<file path="config.mk">
export PLATFORM = asap7
export DESIGN_NAME = rect_fill_engine_flat
export DESIGN_NICKNAME = d
export VERILOG_FILES = /design/src/rtl/rect_fill_engine_if.sv /design/src/rtl/rect_fill_engine.sv /design/src/flat_wrapper.sv
export SDC_FILE = /design/constraint.sdc
export NUM_CORES = 1
export LEC_CHECK = 0
export BUFFER_PORTS_ARGS = -buffer_cell BUFx2_ASAP7_75t_R
export CORE_ASPECT_RATIO = 1.1
export CORE_MARGIN = 1
export CORE_UTILIZATION = 45
export CORNER = TC
export DETAILED_ROUTE_END_ITERATION = 10
export GPL_TIMING_DRIVEN = 0
export HOLD_SLACK_MARGIN = 8.0
export PLACE_DENSITY = 0.66
export SETUP_SLACK_MARGIN = 40.0
export SLEW_MARGIN = 30
export SYNTH_ARGS = -nofsm -noshare
export SYNTH_HDL_FRONTEND = slang
export SYNTH_SLANG_ARGS = --single-unit
</file>
<file path="constraint.sdc">
# times in ps, capacitances in fF
create_clock -name PIXEL_CLK -period 950 [get_ports PIXEL_CLK]
set_input_delay 47.5 -clock PIXEL_CLK [delete_from_list [all_inputs] [get_ports PIXEL_CLK]]
set_output_delay 47.5 -clock PIXEL_CLK [all_outputs]
set_load 3 [all_outputs]
</file>
<file path="src/rtl/rect_fill_engine_if.sv">
// Command and pixel-write bundle between a fill requester and rect_fill_engine.
// master issues commands and observes the pixel stream; slave is the engine.
interface rect_fill_engine_if;
  logic       CMD_VALID;
  logic       CMD_READY;
  logic [9:0] CMD_X0;
  logic [9:0] CMD_Y0;
  logic [9:0] CMD_W;
  logic [9:0] CMD_H;
  logic [7:0] CMD_COLOR;
  logic       PIX_WE;
  logic [9:0] PIX_HORIZONTAL;
  logic [9:0] PIX_VERTICAL;
  logic [7:0] PIX_COLOR;
  logic       BUSY;
  logic       DONE;

  modport master (
    output CMD_VALID, CMD_X0, CMD_Y0, CMD_W, CMD_H, CMD_COLOR,
    input  CMD_READY, PIX_WE, PIX_HORIZONTAL, PIX_VERTICAL, PIX_COLOR, BUSY, DONE
  );

  modport slave (
    input  CMD_VALID, CMD_X0, CMD_Y0, CMD_W, CMD_H, CMD_COLOR,
    output CMD_READY, PIX_WE, PIX_HORIZONTAL, PIX_VERTICAL, PIX_COLOR, BUSY, DONE
  );
endinterface

</file>
<file path="src/rtl/rect_fill_engine.sv">
// Rectangle fill engine: accepts one fill command, sweeps the clipped rectangle
// in raster order at one pixel per clock, then pulses DONE.
module rect_fill_engine #(
  parameter int unsigned HSIZE = 800,
  parameter int unsigned VSIZE = 600
) (
  input  logic PIXEL_CLK,
  input  logic RST_N,
  rect_fill_engine_if.slave bus
);
  localparam logic [10:0] HSIZE_EXT = 11'(HSIZE);
  localparam logic [10:0] VSIZE_EXT = 11'(VSIZE);

  typedef enum logic [1:0] {IDLE, FILL, FIN} state_t;

  state_t      state_reg, state_next;
  logic [9:0]  x0_reg, x0_next;
  logic [10:0] xe_reg, xe_next;
  logic [10:0] ye_reg, ye_next;
  logic [9:0]  pix_h_reg, pix_h_next;
  logic [9:0]  pix_v_reg, pix_v_next;
  logic [7:0]  pix_c_reg, pix_c_next;
  logic        pix_we_reg, pix_we_next;
  logic        done_reg, done_next;

  logic [10:0] x_sum, y_sum, x_clip, y_clip, x_inc, y_inc;
  logic        cmd_empty, row_end, last_pixel;

  // The registered pixel outputs double as the sweep cursor.
  always_ff @(posedge PIXEL_CLK or negedge RST_N) begin
    if (!RST_N) begin
      state_reg  <= IDLE;
      x0_reg     <= '0;
      xe_reg     <= '0;
      ye_reg     <= '0;
      pix_h_reg  <= '0;
      pix_v_reg  <= '0;
      pix_c_reg  <= '0;
      pix_we_reg <= 1'b0;
      done_reg   <= 1'b0;
    end else begin
      state_reg  <= state_next;
      x0_reg     <= x0_next;
      xe_reg     <= xe_next;
      ye_reg     <= ye_next;
      pix_h_reg  <= pix_h_next;
      pix_v_reg  <= pix_v_next;
      pix_c_reg  <= pix_c_next;
      pix_we_reg <= pix_we_next;
      done_reg   <= done_next;
    end
  end

  always_comb begin
    state_next  = state_reg;
    x0_next     = x0_reg;
    xe_next     = xe_reg;
    ye_next     = ye_reg;
    pix_h_next  = pix_h_reg;
    pix_v_next  = pix_v_reg;
    pix_c_next  = pix_c_reg;
    pix_we_next = 1'b0;
    done_next   = 1'b0;

    // Exclusive end coordinates, clipped to the visible area in 11 bits.
    x_sum  = {1'b0, bus.CMD_X0} + {1'b0, bus.CMD_W};
    y_sum  = {1'b0, bus.CMD_Y0} + {1'b0, bus.CMD_H};
    x_clip = (x_sum > HSIZE_EXT) ? HSIZE_EXT : x_sum;
    y_clip = (y_sum > VSIZE_EXT) ? VSIZE_EXT : y_sum;
    cmd_empty = (bus.CMD_W == '0) || (bus.CMD_H == '0) ||
                ({1'b0, bus.CMD_X0} >= HSIZE_EXT) || ({1'b0, bus.CMD_Y0} >= VSIZE_EXT);

    x_inc      = {1'b0, pix_h_reg} + 11'd1;
    y_inc      = {1'b0, pix_v_reg} + 11'd1;
    row_end    = (x_inc == xe_reg);
    last_pixel = row_end && (y_inc == ye_reg);

    unique case (state_reg)
      IDLE: begin
        if (bus.CMD_VALID) begin
          if (cmd_empty) begin
            state_next = FIN;
            done_next  = 1'b1;
          end else begin
            state_next  = FILL;
            x0_next     = bus.CMD_X0;
            xe_next     = x_clip;
            ye_next     = y_clip;
            pix_h_next  = bus.CMD_X0;
            pix_v_next  = bus.CMD_Y0;
            pix_c_next  = bus.CMD_COLOR;
            pix_we_next = 1'b1;
          end
        end
      end
      FILL: begin
        if (last_pixel) begin
          state_next = FIN;
          done_next  = 1'b1;
        end else begin
          pix_we_next = 1'b1;
          if (row_end) begin
            pix_h_next = x0_reg;
            pix_v_next = y_inc[9:0];
          end else begin
            pix_h_next = x_inc[9:0];
          end
        end
      end
      FIN: state_next = IDLE;
      default: state_next = IDLE;
    endcase
  end

  assign bus.CMD_READY      = (state_reg == IDLE);
  assign bus.BUSY           = (state_reg != IDLE);
  assign bus.DONE           = done_reg;
  assign bus.PIX_WE         = pix_we_reg;
  assign bus.PIX_HORIZONTAL = pix_h_reg;
  assign bus.PIX_VERTICAL   = pix_v_reg;
  assign bus.PIX_COLOR      = pix_c_reg;
endmodule

</file>
<file path="src/flat_wrapper.sv">
// flat-port wrapper written by rule: the top's interface ports become plain ports
module rect_fill_engine_flat 
#(
  parameter int unsigned HSIZE = 800,
  parameter int unsigned VSIZE = 600
)
  (PIXEL_CLK, RST_N, bus_CMD_VALID, bus_CMD_X0, bus_CMD_Y0, bus_CMD_W, bus_CMD_H, bus_CMD_COLOR, bus_CMD_READY, bus_PIX_WE, bus_PIX_HORIZONTAL, bus_PIX_VERTICAL, bus_PIX_COLOR, bus_BUSY, bus_DONE);
  rect_fill_engine_if bus_i ();
  input  logic PIXEL_CLK;
  input  logic RST_N;
  input wire logic [$bits(bus_i.CMD_VALID)-1:0] bus_CMD_VALID;
  input wire logic [$bits(bus_i.CMD_X0)-1:0] bus_CMD_X0;
  input wire logic [$bits(bus_i.CMD_Y0)-1:0] bus_CMD_Y0;
  input wire logic [$bits(bus_i.CMD_W)-1:0] bus_CMD_W;
  input wire logic [$bits(bus_i.CMD_H)-1:0] bus_CMD_H;
  input wire logic [$bits(bus_i.CMD_COLOR)-1:0] bus_CMD_COLOR;
  output wire logic [$bits(bus_i.CMD_READY)-1:0] bus_CMD_READY;
  output wire logic [$bits(bus_i.PIX_WE)-1:0] bus_PIX_WE;
  output wire logic [$bits(bus_i.PIX_HORIZONTAL)-1:0] bus_PIX_HORIZONTAL;
  output wire logic [$bits(bus_i.PIX_VERTICAL)-1:0] bus_PIX_VERTICAL;
  output wire logic [$bits(bus_i.PIX_COLOR)-1:0] bus_PIX_COLOR;
  output wire logic [$bits(bus_i.BUSY)-1:0] bus_BUSY;
  output wire logic [$bits(bus_i.DONE)-1:0] bus_DONE;
  assign bus_i.CMD_VALID = bus_CMD_VALID;
  assign bus_i.CMD_X0 = bus_CMD_X0;
  assign bus_i.CMD_Y0 = bus_CMD_Y0;
  assign bus_i.CMD_W = bus_CMD_W;
  assign bus_i.CMD_H = bus_CMD_H;
  assign bus_i.CMD_COLOR = bus_CMD_COLOR;
  assign bus_CMD_READY = bus_i.CMD_READY;
  assign bus_PIX_WE = bus_i.PIX_WE;
  assign bus_PIX_HORIZONTAL = bus_i.PIX_HORIZONTAL;
  assign bus_PIX_VERTICAL = bus_i.PIX_VERTICAL;
  assign bus_PIX_COLOR = bus_i.PIX_COLOR;
  assign bus_BUSY = bus_i.BUSY;
  assign bus_DONE = bus_i.DONE;
  rect_fill_engine #(.HSIZE(HSIZE), .VSIZE(VSIZE)) u_core (.PIXEL_CLK(PIXEL_CLK), .RST_N(RST_N), .bus(bus_i));
endmodule
</file>
Word level (Yosys, flattened, before mapping) --
Cells that the tools add are included.
Storage, ports and cells: output and inout port bits 32, logic and storage cells 63, register bits after elaboration 64
Cells by class: order comparisons 4, equal/unequal tests 8, bitwise gates (word level) 1, reductions and logical operators 13, add/subtract/negate cells 4, multiplexer cells 24
Operator list (number):
- two-way mux 10 bit | 8
- case mux 10 bit (2 select lines) | 2
- adder 10 x 1 -> 11 bit, second input constant | 2
- adder 10 x 10 -> 11 bit | 2
- equality test 11 bit | 2
- greater-than comparator 11 x 10 -> 1 bit, second input constant | 2
- two-way mux 11 bit | 2
- >= comparator 10 bit, second input constant | 2
- logical NOT 10 bit | 2
- two-way mux 1 bit | 6
- two-way mux 2 bit | 3
- inequality test 2 bit, second input constant | 3
- AND reduction 5 bit | 1
- inequality test 2 x 1 -> 1 bit, second input constant | 2
- case mux 1 bit (2 select lines) | 2
- case mux 2 bit (2 select lines) | 1
- AND reduction 4 bit | 1
- nonzero test 2 bit | 2
- logical OR 1 bit | 3
- AND reduction 3 bit | 1
- equality test 2 x 1 -> 1 bit, second input constant | 1
- logical NOT 2 bit | 1
- AND reduction 2 bit | 1
- logical AND 1 bit | 1
- NOT 1 bit | 1

Longest topological paths before layout --
Gate-level depths: netlist (run 1).
depth in word-level cells 7, mapped depth 12

Worst setup path before layout (run 1) --
OpenSTA, ideal clock, no wires.
kind register -> register, start register u_core.pix_v_reg[3], in the netlist u_core.bus.PIX_VERTICAL[3], end register u_core.pix_v_reg[1], in the netlist u_core.bus.PIX_VERTICAL[1], required time 922.7 ps, stages on the path, launching flop included 12, setup time 27.3 ps, period minus slack after synthesis 428.8 ps, arrival 401.5 ps, path slack 521.2 ps, cell sequence DFFASRHQNx1 OR4x1 BUFx6f OR3x1 BUFx6f OR2x2 AO221x1 OR4x1 OR4x1 BUFx3 AND4x1 OAI22x1
Between the ends: longest elaborated chain between the ends 5
Ends and longest elaborated chain:
- start: declaration | line rect_fill_engine.sv:21 | logic [9:0] pix_v_reg, pix_v_next;
- start signal: assignment | line rect_fill_engine.sv:47 | pix_v_reg <= pix_v_next;
- adder 10 x 1 -> 11 bit | line rect_fill_engine.sv:74 | y_inc = {1'b0, pix_v_reg} + 11'd1;
- equality test 11 bit | line rect_fill_engine.sv:76 | last_pixel = row_end && (y_inc == ye_reg);
- logical AND 1 bit | line rect_fill_engine.sv:76
- inequality test 2 bit (no line)
- AND reduction 5 bit (no line)
Every way passes these cells. A chain may end at the register's enable or synchronous reset.

Worst setup path in the final report (run 1) --
start register u_core.pix_v_reg[3], in the netlist u_core.bus.PIX_VERTICAL[3], end register u_core.pix_v_reg[5], in the netlist u_core.bus.PIX_VERTICAL[5]
Between the ends: longest elaborated chain between the ends 5, elaborated cells between the ends (all ways) 8
Ends and longest elaborated chain (line):
- adder 10 x 1 -> 11 bit * | rect_fill_engine.sv:74
- equality test 11 bit | rect_fill_engine.sv:76
- logical AND 1 bit | rect_fill_engine.sv:76
- inequality test 2 bit (no line)
- AND reduction 5 bit (no line)
Every way passes the cells marked *; elsewhere a longest branch is shown, timed or not. The select of a mux whose other input is x is not followed.

==> out/metrics.cfg, run 1 <==
[power_and_ir_drop]
pwr-share-comb_pct = 58.8
p_switching_mw = 0.229
power_density_nw_per_um2 = 5940
clock_power_share_pct = 11.0
p_sw_share_pct = 42.3
ir_drop_uv = 1560
p_leak_nw = 59.7
p_seq_share_pct = 30.2
internal-power_mw = 0.313

[synth]
synthCells = 592
syn_area_per_cell_um2 = 0.133
synth_ff_type = DFFASRHQNx1
yosysSeqAreaShare_pct = 29.8
ys_ff_latch = 62
ys_types = 39
yosys_warnings = 1
async_flop_share_pct = 100
syn_area_um2 = 78.8

[layout]
seqCellArea_um2 = 23.5
postLayoutCellArea_um2 = 91.2
area_growth_pct = 15.7
antennaDiodeCount = 0
finalNonFillerCells = 838
drive_gt1_share_pct = 35.9
fill_cells = 971
nets = 785
multiInputGateArea_um2 = 48.9

[place]
placed_cells = 823
port_buffers = 68
gp_congestion = 0.577
postPlaceCellArea_um2 = 89.5
hpwl_um = 1370
pre_cts_ws_ps = 499

[routing]
drc = 0
vias = 6100
firstDrtPassIters = 5
via_per_inst = 7.28
ant_nets = 0
avgRoutedWirePerCell_um = 2.03
drt_iter0_drc = 177
wl_m2_um = 672
dr_wl_m3_um = 835
routed_wl_um = 1710
dr_wl_m4_um = 152

[floorplanning]
die_h_um = 15.9
die_w_um = 14.6
die_area_um2 = 232
rows = 51
core_um2 = 173
initial_core_util_pct = 45.5
ios = 83

[global_routing]
grt_use_total_pct = 8.99
grt_max_degree = 63
grt_pass1_wl_um = 2710
grt_overflow = 0
grt_pass1_vias = 5602

[timing]
final.period_utilization_pct = 48.3
tightest_slew_ps = 196
rsz0062_at_grt = false
final-setup-viol-count = 0
max_slew_margin_pct = 38.7
fin_crit_ps = 459
tns_ps = 0
fmax_mhz = 2180
worst_slack_ps = 491
fin_skew_ps = 3.86
hold_viol_final = 0
slew_viol_final = 0

[clock_tree]
ctsResizeCount = 0
cts_setup_buffers = 0
clock_sinks = 62
cts_buffers = 9
clk_latency_ps = 62
cts_tree = done
h-tree-depth = 3
cts.path.max_buffers = 2
cts_hold_buf = 0
clk_pin_slew_ps = 22
cts-root-buf = BUFx4

[critical_path]
path_common_cell = OR4x1
slowest_delay_ps = 82
r2r_slack_ps = 491
path_cells = OR4x1 -> BUFx6f -> OR3x1 -> BUFx6f -> OR2x2 -> AO221x1 -> OR4x1 -> OR4x1 -> BUFx3 -> AND4x1 -> OAI22x1
cp_data_arrival_time_ps = 499
worstSetupPathType = reg -> reg
cp_slowest_cell = DFFASRHQNx1
startpoint_type = flip-flop
required_ps = 990
endpoint_kind = flip-flop
critPathMaxFanout = 10

[job]
max_cap_violations = 0

[hold_path]
hold_path.class = in -> async

[outcome]
outcome = complete, no violations

[cells in the final DEF, fill, tap and decap left out, types with 13 or more instances in the layout]
master and n:
BUFx2 105, INVx1 69, DFFASRHQNx1 62, TIEHIx1 62
AO21x1 44, XNOR2x2 37, OR3x1 29, NOR2x1 29
AND3x1 25, OA21x2 22, NAND2x1 21, XOR2x2 18
OR4x1 16, OAI21x1 16, OR2x2 14, OA211x2 14
AND2x2 14, OAI22x1 13
[metrics by stage]
step	total power [mW]	util [%]	hold slack, ps
2_1_floorplan	0.424	-	26.3
3_3_place_gp	0.479	51.6	61.6
3_5_place_dp	0.483	51.6	62.1
4_1_cts	0.542	52.6	13.8
5_1_grt	0.561	52.6	11.8
6_report	0.542	52.6	6.41
[critical path: cells and delay by family, from the launching register on]
family	cells	cell delay, ps
DFF	1	82
buffers and inverters	3	80
and+or+nand+nor	6	225
AOI/OAI and AO/OA	2	46
[final cells by class]
| type | count | area share [%] |
|---|---|---|
| Inverter | 69 | 3.31 |
| Multi-Input combinational cell | 417 | 53.6 |
| Tap cell | 102 | 3.26 |
| Clock inverter | 2 | 0.160 |
| Sequential cell | 62 | 25.8 |
| Tie cell | 62 | 2.97 |
| Clock buffer | 13 | 1.76 |
| Timing Repair Buffer | 68 | 5.45 |
| Buffer | 43 | 3.76 |
[worst paths after layout]
path,startpoint,endpoint,cells after the start
max,u_core.bus.PIX_VERTICAL[3],u_core.bus.PIX_VERTICAL[5],11
max reg2reg,u_core.bus.PIX_VERTICAL[3],u_core.bus.PIX_VERTICAL[5],11
min,RST_N,u_core.bus.PIX_WE,1
max in group asynchronous,RST_N,u_core.bus.PIX_VERTICAL[5],1
min reg2reg,u_core.ye_reg[9],u_core.ye_reg[9],1
min in group PIXEL_CLK,bus_CMD_COLOR[5],u_core.bus.PIX_COLOR[5],3
[routing by layer]
layer | vias up | global-route usage [%] | part of all wire, %
M1 | 2312 | - | -
M7 | - | 0 | 0
M4 | 49 | 2.32 | 8.9
M3 | 322 | 18.1 | 49
M6 | 0 | 0 | 0
M5 | 0 | 2.22 | 2.6
M2 | 3417 | 21.2 | 39
[power groups by stage]
stage               logic [mW]  clock network, mW  registers (mW)
finish                   0.318             0.0596           0.164
global route             0.332             0.0630           0.166
CTS                      0.318             0.0603           0.163
detailed placement       0.317                  0           0.166
global placement         0.314                  0           0.165
floorplan                0.265                  0           0.159
[cells in the mapped netlist, types with 3 or more instances]
master       instances  area (um2)
OR2x2               14        1.22
AO31x2               3       0.700
AO221x1             12        1.75
AOI211x1             7        1.22
OA21x2              22        2.25
AND2x2              14        1.22
OR5x1                3       0.350
XNOR2x2             37        5.93
OAI22x1             13        1.90
INVx1               69        3.02
BUFx2               37        2.70
AO22x1              12        1.57
NAND2x1             21        1.84
AOI21x1              7       0.816
AOI22x1              4       0.583
AOI221x1            10        2.04
OR3x1               29        2.54
AND4x1              12        1.22
BUFx6f               3       0.437
AND3x1              25        2.19
NAND3x1              8        1.28
MAJx2               12        1.57
OA211x2             14        1.63
NOR2x1              29        2.54
DFFASRHQNx1         62        23.5
AO21x1              44        3.85
AO32x1               5       0.583
OR4x1               16        1.63
XOR2x2              18        2.89
OAI21x1             16        1.87
[kinds of logic after synthesis]
kind of cell	Yosys count	share of synthesized area [%]
flops	62	29.8
other cells	1	0.0555
buf+inv	112	8.17
fa+ha+maj	14	2.51
compound gates	172	27.1
xor+xnor	55	11.2
simple gates	176	21.2
No activity file was read; power rests on OpenSTA's default activity.
==> inputs of run 2 (changes only) <==
--- a/config.mk
+++ b/config.mk
@@ -5,6 +5,7 @@
 export SDC_FILE = /design/constraint.sdc
 export NUM_CORES = 1
 export LEC_CHECK = 0
+export ABC_AREA = 1
 export BUFFER_PORTS_ARGS = -buffer_cell BUFx2_ASAP7_75t_R
 export CORE_ASPECT_RATIO = 1.1
 export CORE_MARGIN = 1
@@ -13,7 +14,7 @@
 export DETAILED_ROUTE_END_ITERATION = 10
 export GPL_TIMING_DRIVEN = 0
 export HOLD_SLACK_MARGIN = 8.0
-export PLACE_DENSITY = 0.66
+export PLACE_DENSITY = 0.68
 export SETUP_SLACK_MARGIN = 40.0
 export SLEW_MARGIN = 30
 export SYNTH_ARGS = -nofsm -noshare
==> constraint.sdc (replaced) <==
# times in ps, capacitances in fF
create_clock -name PIXEL_CLK -period 390 [get_ports PIXEL_CLK]
set_input_delay 19.5 -clock PIXEL_CLK [delete_from_list [all_inputs] [get_ports PIXEL_CLK]]
set_output_delay 19.5 -clock PIXEL_CLK [all_outputs]
set_load 3 [all_outputs]
==> out/metrics.cfg, run 2 <==
[outcome]
outcome = complete, no violations  ; unchanged

[routing]
dr_wl_m4_um = 187  ; was 152 um
ant_nets = 0  ; unchanged
vias = 6531  ; was 6100
top_layer = M5  ; unchanged
wl_m2_um = 719  ; was 672 um
routed_wl_um = 1830  ; was 1710 um
avgRoutedWirePerCell_um = 1.77  ; was 2.03 um
via_per_inst = 6.33  ; was 7.28
drt_iter0_drc = 82  ; was 177
firstDrtPassIters = 3  ; was 5
drc = 0  ; unchanged
dr_wl_m3_um = 867  ; was 835 um

[power_and_ir_drop]
internal-power_mw = 0.487  ; was 0.313 mW
p_seq_share_pct = 26.0  ; was 30.2%
power_density_nw_per_um2 = 7760  ; was 5940 nW/um2
ir_drop_uv = 2660  ; was 1560 uV
p_sw_share_pct = 42.3  ; about the same
pwr-share-comb_pct = 56.9  ; was 58.8%
p_leak_nw = 90.5  ; was 59.7 nW
p_switching_mw = 0.356  ; was 0.229 mW
clock_power_share_pct = 17.2  ; was 11.0%

[timing]
max_slew_margin_pct = 44.3  ; was 38.7%
final-setup-viol-count = 0  ; unchanged
worst_slack_ps = 3.01  ; was 491 ps
fin_skew_ps = 5.04  ; was 3.86 ps
slew_viol_final = 0  ; unchanged
tns_ps = 0  ; unchanged
hold_viol_final = 0  ; unchanged
final.period_utilization_pct = 99.2  ; was 48.3%
fin_crit_ps = 387  ; was 459 ps
tightest_slew_ps = 178  ; was 196 ps
rsz0062_at_grt = true  ; was false
fmax_mhz = 2580  ; was 2180 MHz

[critical_path]
critPathMaxFanout = 8  ; was 10
worstSetupPathType = reg -> reg  ; unchanged
r2r_slack_ps = 3  ; was 491 ps
cp_data_arrival_time_ps = 431  ; was 499 ps
required_ps = 434  ; was 990 ps
endpoint_kind = flip-flop  ; unchanged
startpoint_type = flip-flop  ; unchanged

[synth]
ys_types = 34  ; was 39
synth_ff_type = DFFASRHQNx1  ; unchanged
yosys_warnings = 1  ; unchanged
synthCells = 694  ; was 592
ys_ff_latch = 62  ; unchanged
yosys.area.top_type = DFFASRHQNx1  ; unchanged
synth_top_cells_by_count = NAND2x1, INVx1, OAI21x1  ; was INVx1, DFFASRHQNx1, AO21x1
netlist.area_leader.share_pct = 27.1  ; was 29.8%
yosysSeqAreaShare_pct = 27.1  ; was 29.8%
async_flop_share_pct = 100  ; unchanged
syn_area_um2 = 86.7  ; was 78.8 um2
synthMostInstantiatedCell = NAND2x1  ; was INVx1
syn_area_per_cell_um2 = 0.125  ; was 0.133 um2
synth.area.top_cells = DFFASRHQNx1, NAND2x1, OAI21x1  ; was DFFASRHQNx1, XNOR2x2, AO21x1

[global_routing]
grt_use_total_pct = 9.06  ; was 8.99%
grt_overflow = 0  ; unchanged
grt_pass1_wl_um = 2940  ; was 2710 um
grt_pass1_vias = 5985  ; was 5602
grt_max_degree = 55  ; was 63

[place]
pre_cts_ws_ps = -30.2  ; was 499 ps
hpwl_um = 1390  ; was 1370 um
gp_congestion = 0.558  ; was 0.577
port_buffers = 82  ; was 68

[hold_path]
hold_path.class = in -> reg  ; was in -> async

[floorplanning]
ios = 83  ; unchanged
die_h_um = 16.6  ; was 15.9 um
die_w_um = 15.2  ; was 14.6 um
rows = 53  ; was 51
initial_core_util_pct = 46.0  ; was 45.5%
die_area_um2 = 252  ; was 232 um2
core_um2 = 189  ; was 173 um2

[layout]
fill_cells = 1060  ; was 971
seqCellArea_um2 = 23.5  ; unchanged
antennaDiodeCount = 0  ; unchanged
area_growth_pct = 25.2  ; was 15.7%
multiInputGateArea_um2 = 58.6  ; was 48.9 um2
mostFrequentLayoutCell = BUFx2  ; unchanged
nets = 976  ; was 785
mostFrequentLayoutCells = BUFx2, INVx1, NAND2x1  ; was BUFx2, INVx1, DFFASRHQNx1, TIEHIx1, AO21x1
drive_gt1_share_pct = 35.6  ; was 35.9%

[clock_tree]
cts_tree = done  ; unchanged
clk_latency_ps = 63  ; was 62 ps
clk_pin_slew_ps = 20  ; was 22 ps
clock_sinks = 62  ; unchanged
cts_buffers = 9  ; unchanged
cts.path.max_buffers = 2  ; unchanged
cts-root-buf = BUFx4  ; unchanged
h-tree-depth = 3  ; unchanged

[job]
max_cap_violations = 0  ; unchanged

[run 2: critical path, stage by stage, from the launching register on]
cell,delay (ps)
DFFASRHQNx1,60
BUFx6f,21
NOR2x2,14
NAND2x2,32
INVx2,20
NAND2x2,17
BUFx3,20
NAND3x1,11
NAND2x1,22
OAI21x1,19
NOR2x2,19
NAND2x2,15
OAI21x1,27
BUFx6f,27
BUFx12f,20
NAND3x1,11
OAI21x1,10
[run 2: path summary, 6_finish.rpt]
kind                                              start                           end  depth (start not counted)
min reg2reg                            u_core.xe_reg[9]              u_core.xe_reg[9]                          1
max                        u_core.bus.PIX_HORIZONTAL[1]  u_core.bus.PIX_HORIZONTAL[9]                         16
max reg2reg                u_core.bus.PIX_HORIZONTAL[1]  u_core.bus.PIX_HORIZONTAL[9]                         16
min                                       bus_CMD_Y0[0]    u_core.bus.PIX_VERTICAL[0]                          4
max in group asynchronous                         RST_N              u_core.ye_reg[1]                          4
min in group asynchronous                         RST_N    u_core.bus.PIX_VERTICAL[8]                          3
[run 2: final cells by class]
| type | count | share of cell area [%] |
|---|---|---|
| Multi-Input combinational cell | 513 | 54.0 |
| Sequential cell | 62 | 21.6 |
| Timing Repair Buffer | 155 | 11.3 |
| Inverter | 100 | 4.11 |
| Tap cell | 106 | 2.85 |
| Tie cell | 62 | 2.50 |
| Buffer | 20 | 2.11 |
| Clock buffer | 13 | 1.54 |
[run 2: kinds of logic after synthesis]
group,after synthesis,synth area share (%)
AO/OA/AOI/OAI,173,21.6
XOR/XNOR,55,10.2
adder cells (fa/ha/maj),3,0.622
other,1,0.0504
AND/OR/NAND/NOR,280,32.9
flip-flops,62,27.1
buffers and inverters,120,7.50
[run 2: power groups by stage]
stage | Combinational, mW | Sequential, mW | Clock, mW
after global routing | 0.505 | 0.221 | 0.151
after global placement | 0.430 | 0.225 | 0
after CTS | 0.475 | 0.219 | 0.145
after floorplan | 0.368 | 0.221 | 0
final | 0.479 | 0.219 | 0.145
after detailed placement | 0.431 | 0.225 | 0
[run 2: per-layer routing]
| metal | vias to the layer above | track usage (%) |
|---|---|---|
| M2 | 3562 | 22.9 |
| M3 | 328 | 17.2 |
| M4 | 42 | 1.77 |
| M5 | 0 | 2.52 |
| M7 | - | 0 |
| M1 | 2599 | - |
| M6 | 0 | 0 |
[run 2: stage by stage]
| step | area (um2) | total power [mW] | std cells | hold WS [ps] | utilization (%) |
|---|---|---|---|---|---|
| 2_1_floorplan | 89.9 | 0.589 | 755 | -1.66 | - |
| 3_3_place_gp | 99.0 | 0.654 | 943 | 48.9 | 52.5 |
| 3_5_place_dp | 99.0 | 0.656 | 943 | 49.2 | 52.5 |
| 4_1_cts | 108 | 0.839 | 1027 | 8.21 | 57.1 |
| 5_1_grt | 109 | 0.878 | 1031 | 10.0 | 57.6 |
| 6_report | 109 | 0.843 | 1031 | 11.9 | 57.6 |
[run 2: repair_timing]
action | in CTS | in global routing
endpoints found under the setup margin | 24 | 34
pin swaps | 18 | 28
hold endpoints to repair | 91 | 1
hold buffers | 43 | 1
gates resized for setup | 21 | 6
setup buffers | 25 | 2
cloned | 3 | 1
==> inputs of run 3 (changes only) <==
--- a/config.mk
+++ b/config.mk
@@ -7,7 +7,6 @@
 export LEC_CHECK = 0
 export ABC_AREA = 1
 export BUFFER_PORTS_ARGS = -buffer_cell BUFx2_ASAP7_75t_R
-export CORE_ASPECT_RATIO = 1.1
 export CORE_MARGIN = 1
 export CORE_UTILIZATION = 45
 export CORNER = TC
==> out/metrics.cfg, run 3 (synthesized netlist as in run 2, its figures left out) <==
[outcome]
outcome = complete, no violations  ; unchanged

[floorplanning]
die_area_um2 = 252  ; about the same
die_h_um = 15.9  ; was 16.6 um
die_w_um = 15.9  ; was 15.2 um
core_um2 = 190  ; was 189 um2
initial_core_util_pct = 45.6  ; was 46.0%
ios = 83  ; unchanged
rows = 51  ; was 53

[routing]
via_per_inst = 6.30  ; was 6.33
dr_wl_m4_um = 159  ; was 187 um
routed_wl_um = 1830  ; about the same
vias = 6501  ; was 6531
firstDrtPassIters = 4  ; was 3
drt_iter0_drc = 72  ; was 82
ant_nets = 0  ; unchanged
avgRoutedWirePerCell_um = 1.77  ; about the same
drc = 0  ; unchanged
wl_m2_um = 796  ; was 719 um
dr_wl_m3_um = 826  ; was 867 um

[clock_tree]
cts_buffers = 9  ; unchanged
clk_pin_slew_ps = 20  ; about the same
cts-root-buf = BUFx4  ; unchanged
cts.path.max_buffers = 2  ; unchanged
cts_tree = done  ; unchanged
clock_sinks = 62  ; unchanged
h-tree-depth = 3  ; unchanged
clk_latency_ps = 63  ; about the same

[timing]
final-setup-viol-count = 0  ; unchanged
fin_skew_ps = 4.08  ; was 5.04 ps
max_slew_margin_pct = 47.1  ; was 44.3%
tightest_slew_ps = 169  ; was 178 ps
fmax_mhz = 2600  ; was 2580 MHz
fin_crit_ps = 384  ; was 387 ps
rsz0062_at_grt = true  ; unchanged
final.period_utilization_pct = 98.5  ; was 99.2%
slew_viol_final = 0  ; unchanged
hold_viol_final = 0  ; unchanged
tns_ps = 0  ; unchanged

[place]
port_buffers = 82  ; unchanged
placed_cells = 939  ; was 943
hpwl_um = 1410  ; was 1390 um
gp_congestion = 0.541  ; was 0.558

[job]
max_cap_violations = 0  ; unchanged

[power_and_ir_drop]
p_leak_nw = 89.9  ; was 90.5 nW
power_density_nw_per_um2 = 7730  ; was 7760 nW/um2
ir_drop_uv = 2960  ; was 2660 uV

[layout]
fin_util_pct = 56.9  ; was 57.6%
mostFrequentLayoutCells = BUFx2, INVx1, NAND2x1  ; unchanged
finalNonFillerCells = 1032  ; was 1031
nets = 980  ; was 976
area_growth_pct = 24.8  ; was 25.2%
antennaDiodeCount = 0  ; unchanged
drive_gt1_share_pct = 36.1  ; was 35.6%
mostFrequentLayoutCell = BUFx2  ; unchanged

[critical_path]
critPathMaxFanout = 10  ; was 8
worstSetupPathType = reg -> reg  ; unchanged
cp_data_arrival_time_ps = 428  ; was 431 ps
required_ps = 434  ; about the same
endpoint_kind = flip-flop  ; unchanged
startpoint_type = flip-flop  ; unchanged

[global_routing]
grt_overflow = 0  ; unchanged
grt_pass1_wl_um = 2910  ; was 2940 um
grt_max_degree = 52  ; was 55
grt_use_total_pct = 9.10  ; was 9.06%
grt_pass1_vias = 5950  ; was 5985

[hold_path]
hold_path.class = in -> async  ; was in -> reg

run 3: changes by cell type in the layout (fill, tap and decap cells not counted), sizes merged:
cell   change
BUF        +6
NAND3      -1
run 3: repair_timing:
action / CTS / global route
pin swaps: 22 / 19
endpoints found under the setup margin: 24 / 34
cloned: 2 / 1
setup buffers: 25 / 6
hold buffers: 43 / 2
resized for setup: 13 / 11
endpoints found under the hold margin: 91 / 2
run 3: path summary, 6_finish.rpt:
kind,start,end,slack [ps],depth (start not counted)
max,u_core.bus.PIX_HORIZONTAL[0],u_core.bus.PIX_HORIZONTAL[9],6,14
min,RST_N,u_core.bus.PIX_VERTICAL[8],9,3
max reg2reg,u_core.bus.PIX_HORIZONTAL[0],u_core.bus.PIX_HORIZONTAL[9],6,14
min reg2reg,u_core.xe_reg[9],u_core.xe_reg[9],62,1
max in group asynchronous,RST_N,u_core.ye_reg[1],289,4
min in group PIXEL_CLK,bus_CMD_W[0],u_core.xe_reg[0],10,4
run 3: per-layer routing:
| metal | part of all wire (%) | global-route usage [%] |
|---|---|---|
| M7 | 0 | 0 |
| M2 | 43 | 23.7 |
| M5 | 2.6 | 2.07 |
| M4 | 8.7 | 2.01 |
| M6 | 0 | 0 |
| M3 | 45 | 16.8 |
run 3: critical path, stage by stage (launching register included):
cell,delay (ps)
DFFASRHQNx1,64
BUFx6f,24
NOR2x2,14
NAND2x2,22
BUFx3,28
OAI21x1,13
NAND2x1,18
XNOR2x1,27
NAND2x1,19
NOR2x2,18
NAND2x2,21
OAI21x1,26
AND2x4,33
BUFx12f,21
OAI21x1,13
run 3: layout make-up:
class	instances	area, um2
repair buffers	160	12.4
plain buffers	20	2.17
tie cells	62	2.71
well taps	102	2.97
clock buffers	14	1.65
inverters	100	4.48
multi-input cells	512	58.4
flip-flops and latches	62	23.5
fillers	1079	82.1
run 3: through the flow:
| stage | setup slack (ps) | hold WS [ps] | total power [mW] | instance area [um2] |
|---|---|---|---|---|
| floorplan | 9.83 | -1.66 | 0.589 | 89.9 |
| global placement | -31.4 | 48.8 | 0.655 | 98.9 |
| detailed placement | -31.2 | 49.1 | 0.656 | 98.9 |
| CTS | 3.42 | 8.51 | 0.831 | 107 |
| global route | -7.44 | 9.38 | 0.870 | 108 |
| finish | 5.81 | 9.30 | 0.837 | 108 |
run 3: power by group:
group	internal (mW)	switching, mW
Combinational	0.214	0.261
Sequential	0.190	0.0295
Clock	0.0762	0.0667
Total	0.480	0.357
